[src/rtl/button_conditioner.sv]
// Push-button conditioner: synchroniser, debounce FSM and one-clock press/release pulses.
// Optional long-press detector enabled by defining the macro LONG_PRESS_EN.
module button_conditioner #(
   parameter logic [19:0] DEBOUNCE_CYCLES = 20'd1000,
   parameter int          SYNC_STAGES     = 2,
   parameter logic [19:0] LONG_CYCLES     = 20'd50000
) (
   input  logic clk,
   input  logic rst,
   input  logic button_raw,
   output logic button_level,
   output logic button_pulse,
   output logic release_pulse,
   output logic long_press
);

   typedef enum logic [1:0] {
      IDLE         = 2'd0,
      PRESS_WAIT   = 2'd1,
      HELD         = 2'd2,
      RELEASE_WAIT = 2'd3
   } state_t;

   logic [SYNC_STAGES-1:0] sync_q;
   logic                   s;

   state_t      state;
   state_t      state_nx;
   logic [19:0] cnt;
   logic [19:0] cnt_nx;
   logic        level_nx;
   logic        pulse_nx;
   logic        release_nx;

   function automatic logic [19:0] sat_inc(input logic [19:0] value);
      sat_inc = (value == 20'hF_FFFF) ? value : value + 20'd1;
   endfunction

   // Synchroniser stage: only the last flop is seen by the FSM
   always_ff @(posedge clk) begin
      if (!rst) begin
         sync_q <= '0;
      end else begin
         sync_q <= {sync_q[SYNC_STAGES-2:0], button_raw};
      end
   end

   assign s = sync_q[SYNC_STAGES-1];

   // Debounce FSM stage
   always_ff @(posedge clk) begin
      if (!rst) begin
         state         <= IDLE;
         cnt           <= '0;
         button_level  <= 1'b0;
         button_pulse  <= 1'b0;
         release_pulse <= 1'b0;
      end else begin
         state         <= state_nx;
         cnt           <= cnt_nx;
         button_level  <= level_nx;
         button_pulse  <= pulse_nx;
         release_pulse <= release_nx;
      end
   end

   always_comb begin
      state_nx   = state;
      cnt_nx     = cnt;
      level_nx   = button_level;
      pulse_nx   = 1'b0;
      release_nx = 1'b0;
      case (state)
         IDLE: begin
            if (s) begin
               state_nx = PRESS_WAIT;
               cnt_nx   = 20'd1;
            end else begin
               cnt_nx   = '0;
            end
         end
         PRESS_WAIT: begin
            if (!s) begin
               state_nx = IDLE;
               cnt_nx   = '0;
            end else if (cnt == DEBOUNCE_CYCLES) begin
               state_nx = HELD;
               cnt_nx   = '0;
               level_nx = 1'b1;
               pulse_nx = 1'b1;
            end else begin
               cnt_nx   = sat_inc(cnt);
            end
         end
         HELD: begin
            if (!s) begin
               state_nx = RELEASE_WAIT;
               cnt_nx   = 20'd1;
            end
         end
         RELEASE_WAIT: begin
            // A bounce back to pressed returns to HELD without a new press pulse
            if (s) begin
               state_nx   = HELD;
               cnt_nx     = '0;
            end else if (cnt == DEBOUNCE_CYCLES) begin
               state_nx   = IDLE;
               cnt_nx     = '0;
               level_nx   = 1'b0;
               release_nx = 1'b1;
            end else begin
               cnt_nx     = sat_inc(cnt);
            end
         end
         default: begin
            state_nx = IDLE;
            cnt_nx   = '0;
         end
      endcase
   end

`ifdef LONG_PRESS_EN
   logic [19:0] hcnt;
   logic [19:0] hcnt_inc;

   assign hcnt_inc = hcnt + 20'd1;

   // Long-press stage: hcnt restarts only when a press is accepted, so release
   // bounces do not re-arm it; it saturates, so long_press fires once per press.
   always_ff @(posedge clk) begin
      if (!rst) begin
         hcnt       <= '0;
         long_press <= 1'b0;
      end else begin
         long_press <= 1'b0;
         if (state == PRESS_WAIT && state_nx == HELD) begin
            hcnt <= '0;
         end else if (state_nx == IDLE) begin
            hcnt <= '0;
         end else if ((state == HELD || state == RELEASE_WAIT) && hcnt < LONG_CYCLES) begin
            hcnt <= hcnt_inc;
            if (hcnt_inc == LONG_CYCLES) begin
               long_press <= 1'b1;
            end
         end
      end
   end
`else
   logic unused_long_cfg;

   assign unused_long_cfg = ^LONG_CYCLES;
   assign long_press      = 1'b0;
`endif

endmodule

[config.mk]
export PLATFORM = asap7
export DESIGN_NAME = button_conditioner
export DESIGN_NICKNAME = d
export VERILOG_FILES = /design/src/rtl/button_conditioner.sv
export SDC_FILE = /design/constraint.sdc
export NUM_CORES = 1
export LEC_CHECK = 0
export BUFFER_PORTS_ARGS = -buffer_cell BUFx3_ASAP7_75t_R
export CAP_MARGIN = 30
export CORE_ASPECT_RATIO = 1.5
export CORE_MARGIN = 2.5
export CORE_UTILIZATION = 50
export CORNER = BC
export CTS_CLUSTER_DIAMETER = 40
export DETAILED_ROUTE_END_ITERATION = 10
export GPL_ROUTABILITY_DRIVEN = 0
export GPL_TIMING_DRIVEN = 0
export PLACE_DENSITY = 0.69
export SYNTH_ARGS = -nofsm -noshare
export SYNTH_HDL_FRONTEND = slang
export SYNTH_SLANG_ARGS = --single-unit
[constraint.sdc]
# times in ps, capacitances in fF
create_clock -name clk -period 280 [get_ports clk]
set_input_delay 70 -clock clk [delete_from_list [all_inputs] [get_ports clk]]
set_output_delay 70 -clock clk [all_outputs]
set_load 0.5 [all_outputs]
# == Word level (Yosys, flattened, before mapping) ==
# Cells that the tools add are included.
# totals
regBits,27
# op_classes
reduce_logical,6
bitwise_logic,2
eq_ne,13
add_sub_neg,1
n_mux,20
# op_table
cell,count
$mux 20,5
$pmux 20 s4,1
$add 20x1->20 const B,1
$eq 20x10->1 const B,1
$eq 20x20->1 const B,1
$mux 2,6
$ne 2x2->1 const B,6
$pmux 2 s4,1
$mux 1,6
$ne 3x3->1 const B,2
$reduce_and 5->1,1
$eq 2x2->1 const B,2
$reduce_and 4->1,1
$reduce_and 3->1,1
$reduce_or 3->1,1
$eq 2x1->1 const B,1
$logic_not 2->1,1
$not 1->1,2
$pmux 1 s2,1
$reduce_bool 2->1,1

# == Longest topological paths before layout ==
# Gate-level depths: netlist of run 1.
# logic_depth
depth_word,5
mapped_depth,8
mapped_depth_nobuf,5

# == Worst setup path before layout of run 1 ==
# Ideal clock, no wire load.
# synth_timing
path_kind,register to register
startpoint,reg cnt[1]
endpoint,reg cnt[18]
path_buffers,2
required_time_ps,269.9
synth_period_minus_slack_ps,220.0
t_arrival_ps,209.9
stages_incl_launch_ff,8
setup_time_ps,10.1
path_slack_ps,60.0
cell_sequence,DFFHQNx1 > BUFx6f > OR4x1 > OR4x1 > BUFx6f > OR4x1 > OR4x1 > OA211x2
# synth_via
elab_chain_cells,5
word_cells_on_any_way,8
# synth_lines
element,line_no,text
start: declaration,29,logic [19:0] cnt;
start signal: assignment,60,cnt <= cnt_nx;
$add 20x1->20 or $eq 20x20->1 (tied branches),36,sat_inc = (value == 20'hF_FFFF) ? value : value + 20'd1;
$mux 20,36,
$mux 20 *,"86, 106",
"$mux 20, on equally long branches","103, 83",
$pmux 20 s4 *,73,case (state)
# Every way passes the cells marked *; elsewhere a longest branch is shown, timed or not.
# A chain may end at the register's enable or synchronous reset.

# == Final worst setup path of run 1 ==
# Same ends and word-level chain as after synthesis.

==> reports/results.tsv, run 1 <==
stage	metric	value	unit
outcome	outcome	completed	
routing	vias per cell	5.90	
power	leakage	14.9	nW
yosys	most area-consuming cells after synthesis	DFFHQNx1 37%, OR4x1 4.8%, AND3x1 4.6%	
global_routing	number of global-route vias before repair	1340	
clock_tree	CTS tree	built	
worst_setup_path	CP Launch Type	flop	
worst_setup_path	CP bufs+invs	2	
clock_tree	CTS clk-pin slew, worst paths	34	ps
power	power per cell area	9970	mW/mm2
timing	RSZ-0062 raised after global routing	no	
clock_tree	CTS Buffer Depth	2	
final_layout	share of cells above drive strength 1	29.5	%
clock_tree	post-cts resize count	0	
yosys	leading area contributor after synthesis	DFFHQNx1	
final_layout	FF+latch area	7.87	um2
worst_setup_path	critical path cell sequence	BUFx6f -> OR4x1 -> OR4x1 -> BUFx6f -> OR4x1 -> OR4x1 -> OA211x2	
floorplanning	IO Count	7	
clock_tree	CTS Sinks	27	
final_layout	Diodes inserted	0	
worst_setup_path	most used cell, CP	OR4x1	
yosys	Cell variety after synth	29	
placement	HPWL Detailed	263	um
worst_hold_path	WHS Path Cells	1	
power	Worst VDD drop	4.32	mV
clock_tree	H-Tree Depth	1	
routing	Vias	1352	
final_layout	layout net count	177	
yosys	top-area cell type share of the netlist area	37.3	%
timing	Final Skew	4.19	ps
timing	Setup TNS	0	ps
clock_tree	TritonCTS buffer count	3	
floorplanning	Starting Density	53.2	%
worst_setup_path	CP Class	flop to flop	
final_layout	Layout area overhead	11.5	%
final_layout	Post-Layout Cell Count	229	
yosys	Gate Count Post-Synth	165	
timing	worst slew pin tran	43.5	ps
worst_setup_path	R2R setup slack	55	ps
routing	drt drc	0	
yosys	Post-Syn Nets	168	
routing	post-route ant nets	0	
yosys	Cell Area, Synth	21.1	um2
floorplanning	std cell rows	28	
routing	final WL	333	um
final_layout	fill count	220	
yosys	syn avg cell area	0.128	um2
worst_setup_path	worst path arrival time	263	ps
global_routing	Total GRT Usage	3.07	%
worst_hold_path	Hold/Removal Path Class	flop to flop	
final_layout	area occupied by multi-input gates	11.1	um2
clock_tree	post-CTS setup buffer count	0	
worst_setup_path	Critical R2R Launch	cnt[1]	
worst_setup_path	Critical Path Max Stage Delay	42	ps
timing	Rel. slew slack	86.4	%
global_routing	GRT overflow	0	
placement	Placed Cells	225	
power	Power, Total	234	uW
floorplanning	chip height	13.0	um
yosys	register bit total from synthesis	27	
timing	hold_ws	34.9	ps
timing	Slew Limit Fails	0	
routing	drt initial violations	48	
worst_hold_path	worst hold start	sync_q[0]	
yosys	YS warnings	1	
clock_tree	Root Driver	BUFx2	
worst_hold_path	hold worst-path end	sync_q[1]	
worst_setup_path	Top delay family on crit path	simple AND/OR/NAND/NOR gates	
clock_tree	hold_buf cts	0	
worst_setup_path	Critical Path End Type	flop	
final_layout	Final Util	59.4	%
floorplanning	core area	39.6	um2
worst_setup_path	Slowest-stage cell, CP	DFFHQNx1	
timing	Tmin final	225	ps
global_routing	largest net degree at the start of global routing	16	
worst_setup_path	crit-path max FO	9	
floorplanning	die area	133	um2
placement	Port Buffers	4	
floorplanning	Die W	10.3	um
routing	routed length per instance	1.45	um
global_routing	first-pass GRT wire length	560	um
timing	Fin. Hold Viols	0	
worst_setup_path	Req. time, crit path	318	ps
timing	setup violators final	0	
timing	Max Freq	4.45	GHz
job	Max Cap Viol	0	
yosys	sequential-to-total area share from yosys stat	37.3	%
timing	Tcrit/Tclk final	80.3	%
routing	drt pass-1 iters	2	
clock_tree	Clk Latency, worst-skew pair	38	ps
worst_setup_path	FF-to-FF path depth	7	
worst_setup_path	R2R Path End	cnt[18]	
[cell usage after synthesis]
library cell,instances
AND5x1,1
OA21x2,5
NOR3x1,4
BUFx2,8
AO32x1,2
DFFHQNx1,27
NAND3x1,1
AND3x1,11
AOI21x1,1
TIELOx1,1
NOR2x1,10
AND4x1,6
OR2x4,1
OAI21x1,6
INVx1,20
OR3x1,8
XNOR2x2,3
OR4x1,10
AO21x1,4
BUFx8,1
OA31x2,2
OR5x1,2
NAND2x1,8
OR2x2,2
XOR2x2,3
OA211x2,5
BUFx6f,3
AND2x2,9
OR3x2,1
[cell type report]
class | count | share of cell area [%]
Buffer | 12 | 5.08
Clock buffer | 4 | 1.92
Inverter | 20 | 3.72
Multi-Input combinational cell | 105 | 47.2
Sequential cell | 27 | 33.5
Tap cell | 56 | 6.94
Tie cell | 1 | 0.186
Timing Repair Buffer | 4 | 1.49
[metrics by stage]
stage	instance area, um2	setup WS [ps]
floorplan	21.1	60.0
global placement	23.1	55.1
detailed placement	23.1	53.7
CTS	23.5	56.1
global route	23.5	51.4
finish	23.5	55.2
[worst reg2reg max path, stage by stage (launching register included)]
cell,delay [ps]
DFFHQNx1,42
BUFx6f,17
OR4x1,28
OR4x1,30
BUFx6f,17
OR4x1,38
OR4x1,29
OA211x2,26
[worst max-delay path by stage]
| stage | start | end | slack [ps] | cells past startpoint |
|---|---|---|---|---|
| after floorplan | cnt[1] | cnt[18] | 60 | 7 |
| after global placement | cnt[1] | cnt[18] | 55 | 7 |
| after detailed placement | cnt[1] | cnt[18] | 54 | 7 |
| after CTS | cnt[1] | cnt[18] | 56 | 7 |
| after global routing | cnt[1] | cnt[18] | 51 | 7 |
| final | cnt[1] | cnt[18] | 55 | 7 |
[layout by cell type, fill, tap and decap left out, types with 3 or more instances in the layout]
master	n
DFFHQNx1	27
INVx1	20
BUFx2	11
AND3x1	11
NOR2x1	10
OR4x1	10
AND2x2	9
NAND2x1	8
OR3x1	8
AND4x1	6
OAI21x1	6
OA21x2	5
OA211x2	5
AO21x1	4
NOR3x1	4
BUFx3	4
BUFx6f	3
XNOR2x2	3
XOR2x2	3
[layer usage]
| layer | wire length [um] | vias to the layer above | track usage (%) |
|---|---|---|---|
| M1 | - | 578 | - |
| M2 | 122 | 729 | 5.54 |
| M3 | 191 | 36 | 7.36 |
| M4 | 10 | 9 | 0.734 |
| M5 | 8 | 0 | 1.00 |
| M6 | 0 | 0 | 0 |
| M7 | 0 | - | 0 |
[report_power, final]
group | switching (mW) | internal [mW] | leakage, nW
sequential | 0.000676 | 0.145 | 4.45
clock | 0.0442 | 0.0391 | 0.359
combinational | 0.00294 | 0.00226 | 10.0
total | 0.0478 | 0.187 | 14.9
[state kept, by name, indices dropped and copies added, names as in the netlist]
| register | flops |
|---|---|
| release_pulse | 1 |
| cnt | 20 |
| sync_q | 2 |
| button_level | 1 |
| button_pulse | 1 |
| state | 2 |
[cell families after synthesis]
kind of cell	count (synthesis)	synth area share, %
and+or+nand+nor	74	34.2
other	1	0.207
xor gates and xnor gates	6	4.56
AOI/OAI and AO/OA	25	13.9
DFF	27	37.3
buffers and inverters	32	9.82
No activity file was read; power rests on OpenSTA's default activity.
==> run 2: changes to the inputs <==
PLACE_DENSITY = 0.72   (was 0.69)
clock period = 186 ps   (was 280 ps; I/O delays follow)
==> reports/results.tsv, run 2 (synthesized netlist as in run 1, its figures left out) <==
stage	metric	value	unit	change
final_layout	Largest regs	cnt: 20 flops, state: 2 flops, sync_q: 2 flops		
final_layout	Largest register FFs	20		unchanged
worst_setup_path	critical path cell sequence	OR4x1 -> OR4x1 -> BUFx6f -> OR4x1 -> OR4x1 -> OA211x2		
routing	final WL	377	um	+13%
routing	M3 routed wirelength	214	um	+12%
routing	drt drc	0		unchanged
global_routing	GRT overflow	0		unchanged
final_layout	most flop-heavy register	cnt		
routing	vias per cell	5.75		-2.7%
worst_setup_path	Slowest-stage cell, CP	DFFHQNx1		
clock_tree	hold_buf cts	0		unchanged
floorplanning	std cell rows	28		unchanged
worst_setup_path	Critical Path Max Stage Delay	46	ps	+4 ps
power	power per cell area	13600	mW/mm2	+37%
worst_hold_path	Hold/Removal Path Class	primary input to flop		
global_routing	number of global-route vias before repair	1447		+8.0%
worst_setup_path	Req. time, crit path	224	ps	-94 ps
final_layout	share of cells above drive strength 1	41.5	%	+12 points
worst_hold_path	hold worst-path end	sync_q[0]		
clock_tree	CTS clk-pin slew, worst paths	35	ps	about the same
power	switching share of power	20.9	%	+0.47 points
power	Worst VDD drop	5.54	mV	+28%
timing	Tmin final	211	ps	-13.7 ps
placement	Port Buffers	4		unchanged
timing	final setup margin	-25.0	ps	-80.3 ps
floorplanning	Die W	10.3	um	unchanged
timing	worst slew pin tran	39.2	ps	-4.30 ps
timing	Final Skew	4.07	ps	-0.122 ps
clock_tree	CTS tree	built		
timing	Slew Limit Fails	0		unchanged
routing	WL M2	144	um	+18%
timing	Fin. Hold Viols	0		unchanged
floorplanning	core area	39.6	um2	unchanged
worst_setup_path	CP Launch Type	flop		
worst_setup_path	worst path arrival time	249	ps	-13 ps
routing	Vias	1471		+8.8%
routing	drt pass-1 iters	2		unchanged
final_layout	most frequent cells in the layout	35 x BUFx3, 23 x DFFHQNx1, 20 x INVx1		
global_routing	Total GRT Usage	3.45	%	+0.38 points
power	Net Switching	74.4	uW	+56%
final_layout	Layout area overhead	23.9	%	
power	Comb pwr share	2.7	%	+0.5 points
floorplanning	die area	133	um2	unchanged
timing	setup violators final	20		+20
outcome	violated checks	negative setup slack		
job	Max Cap Viol	0		unchanged
worst_setup_path	CP Class	flop to flop		
clock_tree	Clk Latency, worst-skew pair	39	ps	about the same
routing	post-route ant nets	0		unchanged
worst_hold_path	worst hold start	button_raw		
final_layout	layout net count	204		+15%
timing	hold_ws	16.2	ps	-18.7 ps
placement	Placed Cells	225		unchanged
floorplanning	IO Count	7		unchanged
routing	routed wl M4	13	um	+30%
clock_tree	TritonCTS buffer count	3		unchanged
worst_setup_path	crit-path max FO	8		-1
routing	drt initial violations	23		-52%
worst_setup_path	Top delay family on crit path	simple AND/OR/NAND/NOR gates		
clock_tree	CTS Sinks	27		unchanged
routing	routed length per instance	1.47	um	+1.3%
placement	Place WS	-40.3	ps	-94.0 ps
worst_setup_path	CP bufs+invs	1		-1
power	leakage	19.3	nW	+30%
power	power share of the sequential group	61.6	%	-0.6 points
power	Pint	282	uW	+51%
timing	Max Freq	4.74	GHz	+6.5%
clock_tree	CTS Buffer Depth	2		unchanged
floorplanning	Starting Density	53.2	%	unchanged
worst_setup_path	Critical R2R Launch	cnt[3]		
placement	HPWL Detailed	264	um	+0.38%
timing	Tcrit/Tclk final	113	%	+33 points
worst_setup_path	R2R Path End	cnt[18]		
worst_setup_path	R2R setup slack	-25	ps	-80 ps
final_layout	most common cell after layout, fill and taps aside	BUFx3		
worst_hold_path	WHS Path Cells	2		+1
floorplanning	chip height	13.0	um	unchanged
worst_setup_path	most used cell, CP	OR4x1		
clock_tree	H-Tree Depth	1		unchanged
power	clock share of power	35.8	%	+0.3 points
timing	RSZ-0062 raised after global routing	yes		
global_routing	first-pass GRT wire length	625	um	+12%
outcome	outcome	complete, but fails checks		
timing	Rel. slew slack	87.7	%	+1.3 points
final_layout	Post-Layout Cell Count	256		+12%
global_routing	largest net degree at the start of global routing	16		unchanged
worst_setup_path	FF-to-FF path depth	6		-1
final_layout	Diodes inserted	0		unchanged
clock_tree	Root Driver	BUFx2		
worst_setup_path	Critical Path End Type	flop		
==> run 2: cell types whose count changed in the layout (fill, tap and decap cells not counted), sizes merged <==
| cell | before | now |
|---|---|---|
| BUF | 20 | 47 |
==> run 2: per-stage QoR <==
stage	setup TNS (ps)	utilization [%]	area [um2]	power (mW)
after floorplan	-268	-	21.3	0.235
after global placement	-397	58.7	23.3	0.236
after detailed placement	-427	58.7	23.3	0.236
after CTS	-325	62.8	24.9	0.357
after global routing	-333	66.0	26.1	0.364
final	-227	66.0	26.1	0.357
==> run 2: what timing repair did <==
action / 4_1_cts / 5_1_grt
setup buffers: 13 / 16
pin swaps: 11 / 15
cloned: 1 / 0
resized for setup: 4 / 5
setup endpoints to repair: 22 / 23
==> run 2: layout make-up <==
class	instances	area, um2
clock buffer	4	0.452
tap	56	1.63
inverter	20	0.875
tie	1	0.0437
timing repair buffer	34	3.03
buffer	9	1.05
sequential	27	7.93
multi-input combinational	105	11.1
fill	212	13.5
==> run 2: worst max path at each step <==
| stage | from | endpoint | slack (ps) | depth (start not counted) |
|---|---|---|---|---|
| 2_1_floorplan | cnt[0] | cnt[18] | -32 | 7 |
| 3_3_place_gp | cnt[0] | cnt[18] | -39 | 7 |
| 3_5_place_dp | cnt[0] | cnt[18] | -40 | 7 |
| 4_1_cts | cnt[0] | cnt[18] | -29 | 7 |
| 5_1_grt | cnt[3] | cnt[18] | -30 | 7 |
| 6_report | cnt[3] | cnt[18] | -25 | 6 |
==> run 2: per-layer routing <==
layer  global-route usage (%)  up-vias  share of wire [%]
M1                          -      632                  -
M4                      0.881        6                3.4
M2                       6.57      793                 38
M5                      0.729        0                1.3
M3                       8.22       40                 57
M7                          0        -                  0
M6                          0        0                  0
==> run 2: power groups by stage <==
stage	logic (mW)	registers, mW	clock network (mW)
2_1_floorplan	0.00658	0.228	0
3_3_place_gp	0.00787	0.228	0
3_5_place_dp	0.00795	0.228	0
4_1_cts	0.00906	0.220	0.129
5_1_grt	0.0101	0.220	0.134
6_report	0.00952	0.220	0.127
==> run 3: changes to the inputs <==
MAX_ROUTING_LAYER = M5   (was not set)
==> reports/results.tsv, run 3 (synthesized netlist as in run 1, its figures left out) <==
stage	metric	value	unit	change
outcome	outcome	complete, but fails checks		
outcome	violated checks	negative setup slack		
timing	Final Skew	4.42	ps	+0.346 ps
final_layout	Diodes inserted	0		unchanged
timing	Rel. slew slack	87.8	%	about the same
floorplanning	core area	39.6	um2	unchanged
worst_setup_path	Worst path depth	6		unchanged
final_layout	Layout area overhead	23.1	%	
timing	Tmin final	210	ps	-0.783 ps
worst_setup_path	worst path arrival time	248	ps	about the same
final_layout	most flop-heavy register	cnt		
power	Pint	282	uW	-0.16%
final_layout	Largest register FFs	20		unchanged
routing	vias per cell	5.61		-2.3%
worst_setup_path	critical path cell sequence	OR4x1 -> OR4x1 -> BUFx6f -> OR4x1 -> OR4x1 -> OA211x2		
worst_setup_path	Req. time, crit path	224	ps	about the same
floorplanning	Die W	10.3	um	unchanged
worst_hold_path	WHS Path Cells	2		unchanged
timing	final setup margin	-24.2	ps	+0.783 ps
timing	worst slew pin tran	39.0	ps	-0.163 ps
routing	Vias	1426		-3.1%
timing	hold_ws	16.3	ps	+0.148 ps
worst_setup_path	most used cell, CP	OR4x1		
clock_tree	Root Driver	BUFx2		
floorplanning	die area	133	um2	unchanged
global_routing	GRT overflow	0		unchanged
timing	Slew Limit Fails	0		unchanged
clock_tree	CTS Sinks	27		unchanged
worst_setup_path	Top delay family on crit path	simple AND/OR/NAND/NOR gates		
global_routing	first-pass GRT wire length	628	um	+0.48%
routing	drt drc	0		unchanged
placement	Port Buffers	4		unchanged
job	Max Cap Viol	0		unchanged
worst_setup_path	FF-to-FF path depth	6		unchanged
floorplanning	std cell rows	28		unchanged
worst_setup_path	Slowest-stage cell, CP	DFFHQNx1		
worst_setup_path	CP Launch Type	flop		
clock_tree	CTS Buffer Depth	2		unchanged
power	clock share of power	35.7	%	about the same
timing	setup violators final	20		unchanged
final_layout	Largest regs	cnt: 20 flops, state: 2 flops, sync_q: 2 flops		
clock_tree	CTS tree	built		
global_routing	routing usage on M2	6.54	%	-0.026 points
placement	HPWL Detailed	264	um	unchanged
global_routing	largest net degree at the start of global routing	16		unchanged
timing	Tcrit/Tclk final	113	%	-0.42 points
power	switching share of power	20.8	%	-0.083 points
routing	drt pass-1 iters	2		unchanged
worst_setup_path	Critical Path Max Stage Delay	46	ps	about the same
clock_tree	TritonCTS buffer count	3		unchanged
clock_tree	Clk Latency, worst-skew pair	39	ps	about the same
final_layout	layout net count	202		-0.98%
final_layout	most frequent cells in the layout	33 x BUFx3, 23 x DFFHQNx1, 20 x INVx1		
clock_tree	H-Tree Depth	1		unchanged
floorplanning	Starting Density	53.2	%	unchanged
floorplanning	chip height	13.0	um	unchanged
timing	Setup TNS	-223	ps	+4.82 ps
global_routing	Most Crowded Layer GR	M3		
power	leakage	19.1	nW	-1.2%
worst_setup_path	Critical Path End Type	flop		
worst_setup_path	CP bufs+invs	1		unchanged
worst_setup_path	crit-path max FO	8		unchanged
worst_setup_path	CP Class	flop to flop		
global_routing	number of global-route vias before repair	1453		+0.41%
final_layout	most common cell after layout, fill and taps aside	BUFx3		
floorplanning	IO Count	7		unchanged
worst_hold_path	Hold/Removal Path Class	primary input to flop		
global_routing	Total GRT Usage	4.49	%	+1.0 points
routing	drt initial violations	17		-26%
routing	routed length per instance	1.46	um	-0.55%
timing	Fin. Hold Viols	0		unchanged
power	Power, Total	356	uW	-0.27%
power	Worst VDD drop	5.59	mV	+0.90%
placement	Placed Cells	225		unchanged
global_routing	M4 Use GR	0.881	%	unchanged
clock_tree	CTS clk-pin slew, worst paths	35	ps	about the same
timing	Max Freq	4.76	GHz	+0.37%
power	Net Switching	74.0	uW	-0.66%
routing	final WL	372	um	-1.3%
final_layout	share of cells above drive strength 1	40.9	%	-0.59 points
timing	RSZ-0062 raised after global routing	yes		
power	power per cell area	13700	mW/mm2	+0.41%
power	Comb pwr share	2.5	%	-0.2 points
routing	post-route ant nets	0		unchanged
global_routing	grt M3 use	8.29	%	+0.068 points
final_layout	Post-Layout Cell Count	254		-0.78%
power	power share of the sequential group	61.7	%	about the same
run 3: cell types whose count changed in the layout (fill, tap and decap cells not counted):
cell / previous run / this run
BUFx3: 35 / 33
run 3: worst register-to-register path, delay by kind of cell, from the launching register on:
family                 cells  stage delay [ps]
buffers and inverters      1               16
AND/OR/NAND/NOR            4              123
AO/OA/AOI/OAI              1               26
flip-flops                 1               46
run 3: repair_timing:
action	CTS	global route
hold buffers	0	0
endpoints found under the setup margin	22	23
gates cloned	1	0
pin swaps	11	15
gates resized for setup	4	5
setup buffers	14	13
run 3: final cells by class:
class	instances	area (um2)
tap	56	1.63
timing repair buffer	32	2.86
fill	213	13.6
inverter	20	0.875
clock buffer	4	0.452
sequential	27	7.93
buffer	9	1.05
multi-input combinational	105	11.1
tie	1	0.0437
run 3: final timing paths:
| check | slack [ps] | end | startpoint |
|---|---|---|---|
| setup / recovery | -24 | cnt[18] | cnt[3] |
| hold reg to reg | 36 | sync_q[1] | sync_q[0] |
| setup reg to reg | -24 | cnt[18] | cnt[3] |
| hold / removal | 16 | sync_q[0] | button_raw |
run 3: power groups by stage:
| stage | Sequential (mW) | Clock [mW] | Combinational [mW] |
|---|---|---|---|
| floorplan | 0.228 | 0 | 0.00658 |
| global route | 0.220 | 0.134 | 0.00962 |
| finish | 0.219 | 0.127 | 0.00906 |
| global placement | 0.228 | 0 | 0.00787 |
| CTS | 0.219 | 0.129 | 0.00968 |
| detailed placement | 0.228 | 0 | 0.00795 |
run 3: per-layer routing:
metal | wire (um) | up-vias
M6 | 0 | 0
M7 | 0 | -
M5 | 6 | 0
M3 | 210 | 32
M1 | - | 628
M4 | 11 | 8
M2 | 144 | 758
run 3: stage by stage:
stage                     instance area, um2  setup WS, ps  util (%)
after global placement                  23.3         -39.0      58.7
final                                   26.0         -24.2      65.5
after floorplan                         21.3         -32.1         -
after global routing                    26.0         -29.9      65.5
after CTS                               25.0         -29.3      63.1
after detailed placement                23.3         -40.3      58.7
